**src/rtl/vec_ldst_unit_if.sv**
```systemverilog
// Data-memory port of the vector load/store sequencer: one element-wide
// request channel with a ready handshake and an in-order read return.
interface vec_ldst_unit_if #(
  parameter int ADDR_W = 16,
  parameter int ELEM_W = 16
);
  logic [ADDR_W-1:0] mem_addr;
  logic              mem_re;
  logic              mem_we;
  logic [ELEM_W-1:0] mem_wdata;
  logic              mem_rdy;
  logic              mem_rvalid;
  logic [ELEM_W-1:0] mem_rdata;

  modport master (
    output mem_addr, mem_re, mem_we, mem_wdata,
    input  mem_rdy, mem_rvalid, mem_rdata
  );

  modport slave (
    input  mem_addr, mem_re, mem_we, mem_wdata,
    output mem_rdy, mem_rvalid, mem_rdata
  );
endinterface

```
**src/rtl/vec_ldst_unit.sv**
```systemverilog
// Vector load/store sequencer: moves one NELEM-element vector between the
// vector datapath and an element-wide data memory, one element per beat.
module vec_ldst_unit #(
  parameter int ELEM_W = 16,
  parameter int NELEM  = 16,
  parameter int ADDR_W = 16
) (
  input  logic                     clk,
  input  logic                     rst_n,
  input  logic                     start,
  input  logic [3:0]               opcode,
  input  logic [ADDR_W-1:0]        addr,
  input  logic [ELEM_W*NELEM-1:0]  st_data,
  output logic                     busy,
  output logic                     done,
  output logic [ELEM_W*NELEM-1:0]  ld_data,
  vec_ldst_unit_if.master          mem
);

  localparam int IDX_W = $clog2(NELEM);
  localparam int CNT_W = IDX_W + 1;
  localparam logic [CNT_W-1:0] CNT_LAST = CNT_W'(NELEM - 1);
  localparam logic [CNT_W-1:0] CNT_FULL = CNT_W'(NELEM);
  localparam logic [3:0] OP_VLD = 4'b0100;
  localparam logic [3:0] OP_VST = 4'b0101;

  typedef enum logic [1:0] {IDLE, LOAD, STORE} state_t;

  state_t                    state_q, state_d;
  logic [CNT_W-1:0]          req_cnt;   // requests accepted by memory
  logic [CNT_W-1:0]          rsp_cnt;   // load beats captured
  logic [ADDR_W-1:0]         base_addr;
  logic [ELEM_W-1:0]         st_buf [NELEM];
  logic [ELEM_W-1:0]         shadow [NELEM];
  logic [ELEM_W*NELEM-1:0]   ld_next;
  logic                      accept_ld, accept_st;
  logic                      req_fire, capture, finish;

  assign accept_ld = (state_q == IDLE) && start && (opcode == OP_VLD);
  assign accept_st = (state_q == IDLE) && start && (opcode == OP_VST);
  assign busy      = (state_q != IDLE);

  // NOTE: every output of this block is given a default before the case so
  // that no path leaves a signal unassigned, which would infer a latch.
  always_comb begin
    state_d        = state_q;
    req_fire       = 1'b0;
    capture        = 1'b0;
    finish         = 1'b0;
    mem.mem_re     = 1'b0;
    mem.mem_we     = 1'b0;
    mem.mem_addr   = '0;
    mem.mem_wdata  = '0;
    unique case (state_q)
      IDLE: begin
        if (accept_ld)      state_d = LOAD;
        else if (accept_st) state_d = STORE;
      end
      LOAD: begin
        if (req_cnt < CNT_FULL) begin
          mem.mem_re   = 1'b1;
          mem.mem_addr = base_addr + ADDR_W'(req_cnt);
          req_fire     = mem.mem_rdy;
        end
        // Returns arrive in request order, so rsp_cnt alone names the slot.
        if (mem.mem_rvalid && (rsp_cnt < CNT_FULL)) begin
          capture = 1'b1;
          if (rsp_cnt == CNT_LAST) begin
            finish  = 1'b1;
            state_d = IDLE;
          end
        end
      end
      STORE: begin
        mem.mem_we    = 1'b1;
        mem.mem_addr  = base_addr + ADDR_W'(req_cnt);
        mem.mem_wdata = st_buf[req_cnt[IDX_W-1:0]];
        req_fire      = mem.mem_rdy;
        if (mem.mem_rdy && (req_cnt == CNT_LAST)) begin
          finish  = 1'b1;
          state_d = IDLE;
        end
      end
      default: state_d = IDLE;
    endcase
  end

  // Shadow with the beat being captured merged in, so ld_data updates on
  // the same edge that takes the final element.
  always_comb begin
    ld_next = '0;
    for (int i = 0; i < NELEM; i++) begin
      ld_next[i*ELEM_W +: ELEM_W] = (IDX_W'(i) == rsp_cnt[IDX_W-1:0]) ? mem.mem_rdata
                                                                      : shadow[i];
    end
  end

  always_ff @(posedge clk or negedge rst_n) begin
    if (!rst_n) begin
      state_q   <= IDLE;
      req_cnt   <= '0;
      rsp_cnt   <= '0;
      base_addr <= '0;
      done      <= 1'b0;
      ld_data   <= '0;
    end else begin
      state_q <= state_d;
      done    <= finish;
      if (accept_ld || accept_st) begin
        base_addr <= addr;
        req_cnt   <= '0;
        rsp_cnt   <= '0;
      end else begin
        if (req_fire) req_cnt <= req_cnt + CNT_W'(1);
        if (capture)  rsp_cnt <= rsp_cnt + CNT_W'(1);
      end
      if (capture && (rsp_cnt == CNT_LAST)) ld_data <= ld_next;
    end
  end

  // NOTE: the element buffers are deliberately left without reset; they are
  // only read under counter control after being written in the same transfer.
  always_ff @(posedge clk) begin
    if (accept_st) begin
      for (int i = 0; i < NELEM; i++) st_buf[i] <= st_data[i*ELEM_W +: ELEM_W];
    end
    if (capture) shadow[rsp_cnt[IDX_W-1:0]] <= mem.mem_rdata;
  end

endmodule

```
**src/flat_wrapper.sv**
```systemverilog
// flat-port wrapper written by rule: the top's interface ports become plain ports
module vec_ldst_unit_flat 
#(
  parameter int ELEM_W = 16,
  parameter int NELEM  = 16,
  parameter int ADDR_W = 16
)
  (clk, rst_n, start, opcode, addr, st_data, busy, done, ld_data, mem_mem_addr, mem_mem_re, mem_mem_we, mem_mem_wdata, mem_mem_rdy, mem_mem_rvalid, mem_mem_rdata);
  vec_ldst_unit_if #(.ADDR_W(ADDR_W), .ELEM_W(ELEM_W)) mem_i ();
  input  logic clk;
  input  logic rst_n;
  input  logic start;
  input  logic [3:0] opcode;
  input  logic [ADDR_W-1:0] addr;
  input  logic [ELEM_W*NELEM-1:0] st_data;
  output logic busy;
  output logic done;
  output logic [ELEM_W*NELEM-1:0] ld_data;
  output wire logic [$bits(mem_i.mem_addr)-1:0] mem_mem_addr;
  output wire logic [$bits(mem_i.mem_re)-1:0] mem_mem_re;
  output wire logic [$bits(mem_i.mem_we)-1:0] mem_mem_we;
  output wire logic [$bits(mem_i.mem_wdata)-1:0] mem_mem_wdata;
  input wire logic [$bits(mem_i.mem_rdy)-1:0] mem_mem_rdy;
  input wire logic [$bits(mem_i.mem_rvalid)-1:0] mem_mem_rvalid;
  input wire logic [$bits(mem_i.mem_rdata)-1:0] mem_mem_rdata;
  assign mem_mem_addr = mem_i.mem_addr;
  assign mem_mem_re = mem_i.mem_re;
  assign mem_mem_we = mem_i.mem_we;
  assign mem_mem_wdata = mem_i.mem_wdata;
  assign mem_i.mem_rdy = mem_mem_rdy;
  assign mem_i.mem_rvalid = mem_mem_rvalid;
  assign mem_i.mem_rdata = mem_mem_rdata;
  vec_ldst_unit #(.ELEM_W(ELEM_W), .NELEM(NELEM), .ADDR_W(ADDR_W)) u_core (.clk(clk), .rst_n(rst_n), .start(start), .opcode(opcode), .addr(addr), .st_data(st_data), .busy(busy), .done(done), .ld_data(ld_data), .mem(mem_i));
endmodule
```
**config.mk**
```make
export PLATFORM = asap7
export DESIGN_NAME = vec_ldst_unit_flat
export DESIGN_NICKNAME = d
export VERILOG_FILES = /design/src/rtl/vec_ldst_unit_if.sv /design/src/rtl/vec_ldst_unit.sv /design/src/flat_wrapper.sv
export SDC_FILE = /design/constraint.sdc
export NUM_CORES = 1
export LEC_CHECK = 0
export BUFFER_PORTS_ARGS = -buffer_cell BUFx4_ASAP7_75t_R
export CORE_MARGIN = 1.2
export CORE_UTILIZATION = 52
export CORNER = TC
export DETAILED_ROUTE_END_ITERATION = 7
export GPL_TIMING_DRIVEN = 0
export HOLD_SLACK_MARGIN = 12.0
export PLACE_DENSITY = 0.87
export REMOVE_ABC_BUFFERS = 1
export SLEW_MARGIN = 20
export SYNTH_ARGS = -nofsm -noshare
export SYNTH_HDL_FRONTEND = slang
export SYNTH_SLANG_ARGS = --single-unit
```
**constraint.sdc**
```tcl
# times in ps, capacitances in fF
create_clock -name clk -period 480 [get_ports clk]
set_input_delay 144 -clock clk [delete_from_list [all_inputs] [get_ports clk]]
set_output_delay 144 -clock clk [all_outputs]
set_load 0.5 [all_outputs]
```
# After elaboration in Yosys (flattened, before gate mapping)
# Memories as Yosys holds them, arrays and structs flattened. A register that Yosys moved wholly into a read port is not among the register bits.
# Cells that the tools add are included.
[op_classes] eq_ne=10 n_reduce_logical=28 addsub=3 mux=28 n_lt_le_gt_ge=2
[op_table] cell="two-way mux 16 bit" count=2
[op_table] cell="one-hot mux 16 bit (2 select lines)" count=1
[op_table] cell="two-way mux 5 bit" count=4
[op_table] cell="adder 16 x 5 -> 16 bit" count=1
[op_table] cell="logical NOT 1 bit" count=16
[op_table] cell="two-way mux 1 bit" count=13
[op_table] cell="adder 5 x 1 -> 5 bit, second input constant" count=2
[op_table] cell="equality test 5 x 4 -> 1 bit, second input constant" count=2
[op_table] cell="less-than comparator 5 bit, second input constant" count=2
[op_table] cell="two-way mux 2 bit" count=5
[op_table] cell="equality test 4 x 3 -> 1 bit, second input constant" count=2
[op_table] cell="logical AND 1 bit" count=6
[op_table] cell="!= test 2 x 1 -> 1 bit, second input constant" count=3
[op_table] cell="one-hot mux 2 bit (3 select lines)" count=1
[op_table] cell="nonzero test 2 bit" count=3
[op_table] cell="one-hot mux 1 bit (2 select lines)" count=2
[op_table] cell="AND reduction 4 bit" count=1
[op_table] cell="!= test 3 x 1 -> 1 bit, second input constant" count=1
[op_table] cell="equality test 2 x 1 -> 1 bit, second input constant" count=1
[op_table] cell="equality test 2 bit, second input constant" count=1
[op_table] cell="logical NOT 2 bit" count=1
[op_table] cell="logical OR 1 bit" count=1
[totals] word_cells=78 mem_bits_rw=512 in_bits=297 mem_count=2 regBits=29 out_inout_bits=292
[memory_table] name="u_core.shadow" depth=16 width=16 read_ports=16 rd_ports_with_merged_regs=16 wr=1 line_no="vec_ldst_unit.sv:34" source="logic [ELEM_W-1:0] shadow [NELEM];"
[memory_table] name="u_core.st_buf" depth=16 width=16 read_ports=1 rd_ports_with_merged_regs=0 wr=16 line_no="vec_ldst_unit.sv:33" source="logic [ELEM_W-1:0] st_buf [NELEM];"

# Longest topological paths before layout
# Gate-level depths: netlist (run 1).
[depth] depth_word=6 depth_mapped=10 ltp_nobuf=7

# Least setup slack after synthesis (run 1)
# OpenSTA, ideal clock, no wires.
[synth_path] path_kind="register -> output" from="register u_core.req_cnt[0]" to="output port mem_mem_addr[14]" path_slack_ps=-18.9 t_arrival_ps=354.9 required_time_ps=336.0 n_path_buf=3 path_stages_with_launch=11 path_cell_list="DFFASRHQNx1 -> BUFx2 -> BUFx2 -> BUFx2 -> NOR2x1 -> FAx1 -> MAJx2 -> OA211x2 -> OR4x1 -> XOR2x2 -> AND2x2"
[synth_between] elab_chain_cells=3 elab_cells_between_ends=4 classes_between="add/sub (1); order compare (1); mux (2)"
[synth_rtl] element="start: declaration" line_no="vec_ldst_unit.sv:30" source="logic [CNT_W-1:0] req_cnt;"
[synth_rtl] element="start signal: assignment" line_no="vec_ldst_unit.sv:114" source="if (req_fire) req_cnt <= req_cnt + CNT_W'(1);"
[synth_rtl] element="adder 16 x 5 -> 16 bit or less-than comparator 5 bit (tied branches)" line_no="vec_ldst_unit.sv:62, vec_ldst_unit.sv:76, vec_ldst_unit.sv:60"
[synth_rtl] element="two-way mux 16 bit" line_no="vec_ldst_unit.sv:60" source="if (req_cnt < CNT_FULL) begin"
[synth_rtl] element="one-hot mux 16 bit (2 select lines) *" line_no="vec_ldst_unit.sv:54" source="unique case (state_q)"
[synth_rtl] element="end: declaration" line_no="flat_wrapper.sv:19" source="output wire logic [$bits(mem_i.mem_addr)-1:0] mem_mem_addr;"
# Mark *: on every way between the ends. The rest lies on a longest branch, timed or not.

# Worst setup path after layout (run 1)
[layout_path] from="register u_core.req_cnt[0]" to="output port mem_mem_wdata[3]"
[layout_between] elab_chain_cells=2
[layout_rtl] element="memory (16 x 16 bit)"
[layout_rtl] element="two-way mux 16 bit" line_no="vec_ldst_unit.sv:54"
[layout_rtl] element="end: declaration" line_no="flat_wrapper.sv:22" source="output wire logic [$bits(mem_i.mem_wdata)-1:0] mem_mem_wdata;"
# No other way between the ends.

==> flow_summary.toml, run 1 <==
[finish]
stdcell_area_um2 = 599
nFillCells = 3942
nets = 4638
final_cell_mix = "561 x BUFx4, 496 x DFFHQNx1, 487 x AO21x1"
drive_gt1_share_pct = 31.1
final_common_cell = "BUFx4"
area_growth_pct = 24.0
diodes = 0

[pwr]
peakVddDrop_uv = 4920
p_sw_mw = 2.25
power.share.switching_pct = 30.4
p_comb_share_pct = 37.2
leakage_nw = 571
p_clk_share_pct = 19.2
p_seq_share_pct = 43.5
powerDensity_nw_per_um2 = 12400
intPower_mw = 5.16

[worst_setup_path]
crit_arrival_ps = 462
r2r_slack_ps = 16
r2r_end = "u_core.st_buf[15][12]$_DFFE_PP_"
reg2reg_depth = 12
r2r-start = "u_core.state_q[0]$_DFFE_PN0P_"
worstPathRequired_ps = 336
cp_max_fo = 6
crit_type = "reg2out"
crit_path_end_kind = "primary output"
cp-start-kind = "flop"

[die]
num_io_pins = 589
start_util_pct = 52.5
die_h_um = 32.9
dieArea_um2 = 1080
die_w_um = 32.9
core_area_um2 = 919
fp-row-count = 112

[clocking]
clock_tree.root_cell = "BUFx8"
clock_latency_ps = 98
cts_made_buffers = 41
ctsLongestPathBuffers = 3
clk_pin_slew_ps = 19
cts.sinks = 781
ctsHtreeMaxLevel = 2
cts_tree = "done"
hold_buffers = 0

[yosys]
yosys_warnings = 1
ys_top_cells_by_area = "DFFHQNx1 30%, DFFASRHQNx1 22%, AO21x1 8.8%"
synth-seq-cells = 781
yosysSeqAreaShare_pct = 52.3
ys_types = 33
synth_xor_xnor_area_share_pct = 0.565
yosys.area_share.simple_pct = 19.6
synth_top_area_share_pct = 30.0
synth_compound_area_share_pct = 18.9
syn_inst = 3467
synth_comb_area_leader = "simple AND/OR/NAND/NOR gates"
syn_avg_cell_area_um2 = 0.139
async_reset_ff_share_pct = 36.5
synth_area_um2 = 483
synth_top_flop_cell = "DFFHQNx1"
yosys.area_share.adder_pct = 0.0967
yosysTopAreaCell = "DFFHQNx1"

[place]
gp_congestion = 0.554
pre_cts_ws_ps = -203
dpl.hpwl_mm = 7.88
port_buffers = 588
postPlaceCellArea_um2 = 565

[status]
status = "complete, but fails checks"
failed_checks = "setup timing"

[sta]
setup_viol = 31
period_share_pct = 126
relSlewSlack_pct = 17.4
finClkSkew_ps = 9.95
period_minus_slack_ps = 606
finalHoldViolCount = 0
rsz0062_at_grt = "yes"
drv_slew = 0
timing.fmax_mhz = 1650
fin_ws_ps = -126
tightest_slew_ps = 264

[job]
maxCapViolCount = 0

[global_routing]
grt_pass1_vias = 29500
grt_overflow = 0
grt_max_degree = 111
gr-usage-all-layers_pct = 12.0
grt_pass1_wl_mm = 16.5

[drt]
drtAntennaViolNets = 0
drt_iter0_drc = 796
post-route-drc-count = 0
vias = 33100
drt_first_pass_iters = 4
routedWlPerCell_um = 2.40
viasPerCell = 7.12
routed_wl_mm = 11.2

[hold_path]
hp-class = "in2async"
==> through the flow <==
stage / power (mW) / TNS [ps] / utilization [%] / std cells / hold WS, ps
floorplan: 5.07 / -685998 / - / 3510 / 54.9
global placement: 5.40 / -854686 / 58.8 / 4379 / 56.7
detailed placement: 5.66 / -27033 / 61.4 / 4489 / 56.6
CTS: 7.36 / -2952 / 64.7 / 4620 / 30.3
global route: 7.62 / -3398 / 65.1 / 4653 / 25.9
finish: 7.41 / -2900 / 65.1 / 4653 / 34.9
==> routing by layer <==
layer	track usage, %	part of all wire (%)	vias up	wire length, µm
M1	-	-	12500	-
M2	28.1	33	17800	3730
M3	23.6	47	2522	5220
M4	5.42	17	338	1920
M5	1.72	2.5	8	283
M6	0	0.063	0	7
M7	0	0	-	0
==> power groups by stage <==
stage                     Combinational, mW  Clock (mW)  Sequential [mW]
after CTS                              2.69        1.43             3.23
after detailed placement               2.37           0             3.30
after floorplan                        1.77           0             3.31
final                                  2.76        1.42             3.23
after global routing                   2.88        1.49             3.26
after global placement                 2.06           0             3.34
==> cells in the mapped netlist (48+ instances only) <==
master / instances
DFFHQNx1: 496
AO21x1: 487
NOR2x1: 486
NAND2x1: 422
INVx1: 408
OA21x2: 297
DFFASRHQNx1: 285
BUFx2: 155
OA211x2: 132
OR3x1: 72
BUFx3: 60
AND3x1: 48
==> repair_timing <==
action                     CTS  global route
cloned                      11             3
pin swaps                   71            48
gates resized for setup    125            21
hold endpoints to repair     0             0
setup endpoints to repair  219            85
setup buffers               47            34
==> logic make-up after synthesis <==
family                   after synthesis
AND/OR/NAND/NOR                     1076
AO/OA/AOI/OAI                        940
flip-flops                           781
buffers and inverters                649
XOR/XNOR                              17
adder cells (fa/ha/maj)                3
other                                  1
==> sequential cells by signal, indices dropped and copies added (netlist names) <==
name and count:
u_core.ld_data 256, u_core.st_buf 256, u_core.shadow 240, u_core.base_addr 16
u_core.req_cnt 5, u_core.rsp_cnt 5, u_core.state_q 2, u_core.done 1
==> worst max-delay path, cell delays in order (launching register included) <==
cell         delay (ps)
DFFASRHQNx1          67
BUFx6f               24
BUFx12f              16
BUFx12f              15
BUFx12f              15
BUFx12f              15
BUFx12f              15
BUFx12f              16
BUFx12f              18
BUFx12f              18
NAND2x2               8
OA211x2              34
OR3x1                32
AND3x1               18
OA21x2               26
BUFx6f               17
==> final cells by class <==
| cell class | instances | area (µm²) | area share (%) |
|---|---|---|---|
| clock buffer | 62 | 16.5 | 2.76 |
| timing repair buffer | 785 | 97.9 | 16.3 |
| timing repair inverter | 1 | 0.0875 | 0.0146 |
| sequential | 781 | 253 | 42.2 |
| clock inverter | 13 | 2.25 | 0.375 |
| tie | 285 | 12.5 | 2.08 |
| tap | 281 | 8.19 | 1.37 |
| inverter | 408 | 18.0 | 3.00 |
| multi-input combinational | 2037 | 191 | 31.8 |
==> worst max path at each step <==
| stage | from | to | slack (ps) | depth (start not counted) |
|---|---|---|---|---|
| after detailed placement | opcode[2] | u_core.st_buf[14][12]$_DFFE_PP_ | -203 | 15 |
| after floorplan | mem_mem_rvalid | u_core.ld_data[0]$_DFFE_PN0P_ | -1666 | 3 |
| after global placement | mem_mem_rvalid | u_core.ld_data[196]$_DFFE_PN0P_ | -2042 | 4 |
| final | u_core.req_cnt[0]$_DFFE_PN0P_ | mem_mem_wdata[3] | -126 | 15 |
| after global routing | u_core.req_cnt[0]$_DFFE_PN0P_ | mem_mem_wdata[2] | -141 | 14 |
| after CTS | u_core.req_cnt[0]$_DFFE_PN0P_ | mem_mem_wdata[3] | -127 | 15 |
No activity file was read; power rests on OpenSTA's default activity.
==> inputs of run 2 (changes only) <==
--- a/config.mk
+++ b/config.mk
@@ -6,7 +6,7 @@
 export NUM_CORES = 1
 export LEC_CHECK = 0
 export BUFFER_PORTS_ARGS = -buffer_cell BUFx4_ASAP7_75t_R
-export CORE_MARGIN = 1.2
+export CORE_MARGIN = 0.5
 export CORE_UTILIZATION = 52
 export CORNER = TC
 export DETAILED_ROUTE_END_ITERATION = 7
==> constraint.sdc (replaced) <==
# times in ps, capacitances in fF
create_clock -name clk -period 480 [get_ports clk]
set_input_delay 144 -clock clk [delete_from_list [all_inputs] [get_ports clk]]
set_output_delay 144 -clock clk [all_outputs]
set_load 10 [all_outputs]
==> run 2 against run 1 <==
- the flow still finishes with violations (setup timing)
- sequential share of layout area is 0.089 points lower
- clock skew is 1.4 ps higher
- combinational power is 12% higher
- power is 4.1% higher
- global-route usage is 0.63 points higher
- setup slack better by 3.2 ps
==> flow_summary.toml, run 2 (synthesis gave the netlist of run 1 again) <==
[status]
status = "complete, but fails checks"
failed_checks = "setup timing"

[drt]
routed_wl_mm = 10.7
vias = 32700
drtAntennaViolNets = 0
drt_first_pass_iters = 4
routedWlPerCell_um = 2.30
drt_iter0_drc = 867
viasPerCell = 7.03
post-route-drc-count = 0

[pwr]
power.share.switching_pct = 32.5
p_seq_share_pct = 41.7
p_clk_share_pct = 18.2
peakVddDrop_uv = 5210
leakage_nw = 576
intPower_mw = 5.21
p_comb_share_pct = 40.1
powerDensity_nw_per_um2 = 12900
p_sw_mw = 2.51

[worst_setup_path]
crit_top_cell = "BUFx12f"
cp_max_fo = 4
crit_path_end_kind = "primary output"
crit_arrival_ps = 459
cp_top_family = "buffers and inverters"
crit_type = "reg2out"
worstPathRequired_ps = 336
critical-path-max-stage-delay_ps = 67
worstPathCellList = "BUFx3 -> BUFx6f -> BUFx12f -> NOR2x2 -> FAx1 -> MAJx2 -> OA211x2 -> OR3x1 -> XOR2x2 -> AND2x4 -> BUFx12f"
crit_slowest_cell = "DFFASRHQNx1"
crit_buf_inv = 4
cp-start-kind = "flop"

[place]
dpl.hpwl_mm = 7.50
gp_congestion = 0.563
port_buffers = 588

[hold_path]
hp-class = "in2async"

[global_routing]
grt_max_degree = 93
grt_pass1_wl_mm = 16.0
grt_pass1_vias = 29500
grt_overflow = 0
gr-usage-all-layers_pct = 12.6

[clocking]
cts.sinks = 781
clk_pin_slew_ps = 17
clock_latency_ps = 98
cts_made_buffers = 41
ctsLongestPathBuffers = 3
ctsHtreeMaxLevel = 2
cts_tree = "done"
hold_buffers = 0
clock_tree.root_cell = "BUFx8"

[sta]
timing.fmax_mhz = 1660
setup_viol = 32
setup_tns_ps = -3017
fin_ws_ps = -123
relSlewSlack_pct = 37.6
period_share_pct = 126
rsz0062_at_grt = "yes"
finalHoldViolCount = 0
tightest_slew_ps = 200
drv_slew = 0
period_minus_slack_ps = 603
finClkSkew_ps = 11.4

[die]
die_h_um = 31.5
start_util_pct = 52.5
num_io_pins = 589
fp-row-count = 112
dieArea_um2 = 990
core_area_um2 = 919
die_w_um = 31.5

[finish]
final_core_util_pct = 65.3
area_growth_pct = 24.3
drive_gt1_share_pct = 31.1
final_cell_mix = "555 x BUFx4, 496 x DFFHQNx1, 487 x AO21x1"
final_common_cell = "BUFx4"
nets = 4636
diodes = 0
nFillCells = 3976

[job]
maxCapViolCount = 0
==> run 2: layout make-up <==
cell class	count	area [µm²]	share of cell area (%)
inverter	408	18.2	3.03
tie	285	12.5	2.08
sequential	781	253	42.1
clock buffer	60	16.3	2.72
clock inverter	15	1.56	0.260
tap	281	8.19	1.37
timing repair inverter	2	0.160	0.0267
timing repair buffer	782	99.7	16.6
multi-input combinational	2037	191	31.8
==> run 2: per-layer routing <==
metal	wire [µm]	GRT usage [%]	up-vias
M7	0	0	-
M6	1	0	0
M5	320	2.34	6
M4	1810	5.70	352
M3	5050	24.7	2431
M2	3500	29.2	17500
M1	-	-	12500
==> run 2: final timing paths <==
path,start,to,slack [ps],cells after the start
setup / recovery,u_core.req_cnt[0]$_DFFE_PN0P_,mem_mem_addr[10],-123,11
hold / removal,rst_n,u_core.ld_data[1]$_DFFE_PN0P_,41,1
setup reg to reg,u_core.state_q[0]$_DFFE_PN0P_,u_core.st_buf[2][2]$_DFFE_PP_,28,12
hold reg to reg,u_core.ld_data[248]$_DFFE_PN0P_,u_core.ld_data[248]$_DFFE_PN0P_,56,1
max in group asynchronous,rst_n,u_core.ld_data[29]$_DFFE_PN0P_,236,4
min in group clk,u_core.ld_data[248]$_DFFE_PN0P_,u_core.ld_data[248]$_DFFE_PN0P_,56,1
==> run 2: power by group through the flow <==
stage               Combinational (mW)  Clock (mW)  Sequential [mW]
floorplan                         2.02           0             3.31
global placement                  2.30           0             3.34
detailed placement                2.63           0             3.29
CTS                               2.96        1.41             3.22
global route                      3.21        1.46             3.25
finish                            3.10        1.41             3.22
==> run 2: what timing repair did <==
item | in CTS | in global routing
setup buffers | 47 | 25
gates cloned | 8 | 4
pin swaps | 42 | 37
resized for setup | 152 | 38
endpoints found under the setup margin | 80 | 59
==> run 2: through the flow <==
stage               hold slack [ps]  worst slack, ps  power (mW)  instance area (µm²)  std cells
floorplan                      54.9            -1666        5.32                  472       3510
global placement               56.7            -2043        5.65                  540       4379
detailed placement             56.9             -151        5.92                  565       4493
CTS                            35.8             -127        7.59                  595       4622
global route                   33.6             -138        7.92                  600       4651
finish                         40.6             -123        7.72                  600       4651
==> inputs of run 3 (changes only) <==
--- a/config.mk
+++ b/config.mk
@@ -5,11 +5,11 @@
 export SDC_FILE = /design/constraint.sdc
 export NUM_CORES = 1
 export LEC_CHECK = 0
-export BUFFER_PORTS_ARGS = -buffer_cell BUFx4_ASAP7_75t_R
 export CORE_MARGIN = 0.5
-export CORE_UTILIZATION = 52
+export CORE_UTILIZATION = 57
 export CORNER = TC
 export DETAILED_ROUTE_END_ITERATION = 7
+export DONT_BUFFER_PORTS = 1
 export GPL_TIMING_DRIVEN = 0
 export HOLD_SLACK_MARGIN = 12.0
 export PLACE_DENSITY = 0.87
==> run 3 against run 2 <==
- the flow still finishes with violations (setup timing)
- clock skew shrank 1.7 ps
- critical path depth decreased by 2
- hold slack got worse by 20 ps
- global-route usage increased by 0.45 points
- via count shrank 7.0%
- wire length down 4.9%
- setup slack improved by 28 ps
- first-iteration DRC count is 1.7% lower
- sequential share of layout area rose by 5.2 points
- sequential power hardly changed
- non-clock buffer count shrank 582
- power fell by 4.7%
- critical endpoint is now mem_mem_addr[14]
- largest power group unchanged
==> flow_summary.toml, run 3 (synthesis gave the netlist of run 1 again) <==
[die]
die_w_um = 30.1
start_util_pct = 57.5
num_io_pins = 589
dieArea_um2 = 906
fp-row-count = 107
core_area_um2 = 839
die_h_um = 30.1

[place]
port_buffers = 0
dpl.hpwl_mm = 6.91
gp_congestion = 0.576
postPlaceCellArea_um2 = 503
dpl.cell_count = 3885
pre_cts_ws_ps = -178

[sta]
tightest_slew_ps = 214
rsz0062_at_grt = "yes"
period_share_pct = 120
finalHoldViolCount = 0
fin_ws_ps = -94.4
period_minus_slack_ps = 574
setup_viol = 31
drv_slew = 0
relSlewSlack_pct = 33.2
setup_tns_ps = -2229
finClkSkew_ps = 9.67
timing.fmax_mhz = 1740

[worst_setup_path]
crit_arrival_ps = 430
cp-startpoint = "u_core.req_cnt[0]$_DFFE_PN0P_"
crit_path_end_kind = "primary output"
r2r_slack_ps = 7
worstPathRequired_ps = 336
crit_type = "reg2out"
cp-start-kind = "flop"
cp_max_fo = 4
reg2reg_depth = 13
worstSetupEndpoint = "mem_mem_addr[14]"
r2r_end = "u_core.st_buf[3][13]$_DFFE_PP_"
r2r-start = "u_core.state_q[1]$_DFFE_PN0P_"

[drt]
m2_length_mm = 3.09
wl_m4_mm = 1.76
routed_wl_mm = 10.2
drt_first_pass_iters = 4
viasPerCell = 7.51
routedWlPerCell_um = 2.51
route.m3.wl_mm = 4.91
drtAntennaViolNets = 0
drt_iter0_drc = 852
vias = 30400
post-route-drc-count = 0

[finish]
final_cell_mix = "496 x DFFHQNx1, 487 x AO21x1, 486 x NOR2x1"
final-instance-count-excl-fill = 4052
final_common_cell = "DFFHQNx1"
area_growth_pct = 10.7
drive_gt1_share_pct = 20.4
nets = 4051
diodes = 0
stdcell_area_um2 = 535

[clocking]
cts.sinks = 781
clock_latency_ps = 96
ctsHtreeMaxLevel = 2
cts_made_buffers = 40
cts_tree = "done"
ctsLongestPathBuffers = 3
clock_tree.root_cell = "BUFx8"
clk_pin_slew_ps = 21

[pwr]
peakVddDrop_uv = 5190
leakage_nw = 461
powerDensity_nw_per_um2 = 13800
p_comb_share_pct = 38.1
p_clk_share_pct = 18.0
power.share.switching_pct = 33.0
p_seq_share_pct = 43.9
intPower_mw = 4.93
p_sw_mw = 2.43
power_mw = 7.36

[job]
maxCapViolCount = 0

[global_routing]
gr-usage-all-layers_pct = 13.0
grt_pass1_wl_mm = 14.9
grt_pass1_vias = 26800
grt_overflow = 0
grt_max_degree = 286

[hold_path]
hp-class = "in2async"

[status]
failed_checks = "setup timing"
status = "complete, but fails checks"
run 3: worst min-delay path by stage:
stage                                            to
finish               u_core.ld_data[93]$_DFFE_PN0P_
global route         u_core.ld_data[93]$_DFFE_PN0P_
CTS                   u_core.ld_data[3]$_DFFE_PN0P_
detailed placement  u_core.ld_data[246]$_DFFE_PN0P_
global placement    u_core.ld_data[255]$_DFFE_PN0P_
floorplan           u_core.ld_data[240]$_DFFE_PN0P_
run 3: worst max-delay path, stage by stage, from the launching register on:
cell	delay, ps
DFFASRHQNx1	67
BUFx6f	28
BUFx12f	19
NOR2x2	11
FAx1	24
MAJx2	35
OA211x2	39
OR4x1	43
XOR2x2	35
AND2x4	29
run 3: through the flow:
step / util [%] / hold WS (ps)
6_report: 63.7 / 20.9
5_1_grt: 63.7 / 11.2
2_1_floorplan: - / 54.9
4_1_cts: 63.2 / 15.3
3_5_place_dp: 59.9 / 56.5
3_3_place_gp: 57.2 / 56.5
run 3: timing repair:
item / CTS / global route
cloned: 17 / 3
endpoints found under the hold margin: 0 / 5
setup buffers: 52 / 25
resized for setup: 75 / 17
pin swaps: 63 / 43
endpoints found under the setup margin: 194 / 48
hold buffers: 0 / 2
run 3: per-layer routing:
metal,vias up,GRT usage (%),part of all wire [%]
M3,2338,26.7,48
M5,8,2.77,3.9
M1,11300,-,-
M2,16400,27.8,30
M7,-,0,0.0098
M6,2,0,0.030
M4,393,6.81,17
run 3: final cells by class:
class / count / area, µm²
clock inverters: 14 / 1.79
inverters: 408 / 17.9
multi-input cells: 2037 / 191
repair buffers: 200 / 36.3
fillers: 3678 / 305
well taps: 268 / 7.81
tie cells: 285 / 12.5
flip-flops and latches: 781 / 253
clock buffers: 59 / 14.9
run 3: power by group through the flow:
| stage | sequential [mW] | clock (mW) | combinational, mW |
|---|---|---|---|
| 2_1_floorplan | 3.31 | 0 | 2.02 |
| 3_3_place_gp | 3.34 | 0 | 2.10 |
| 6_report | 3.23 | 1.32 | 2.80 |
| 3_5_place_dp | 3.29 | 0 | 2.41 |
| 5_1_grt | 3.26 | 1.38 | 2.90 |
| 4_1_cts | 3.23 | 1.33 | 2.71 |
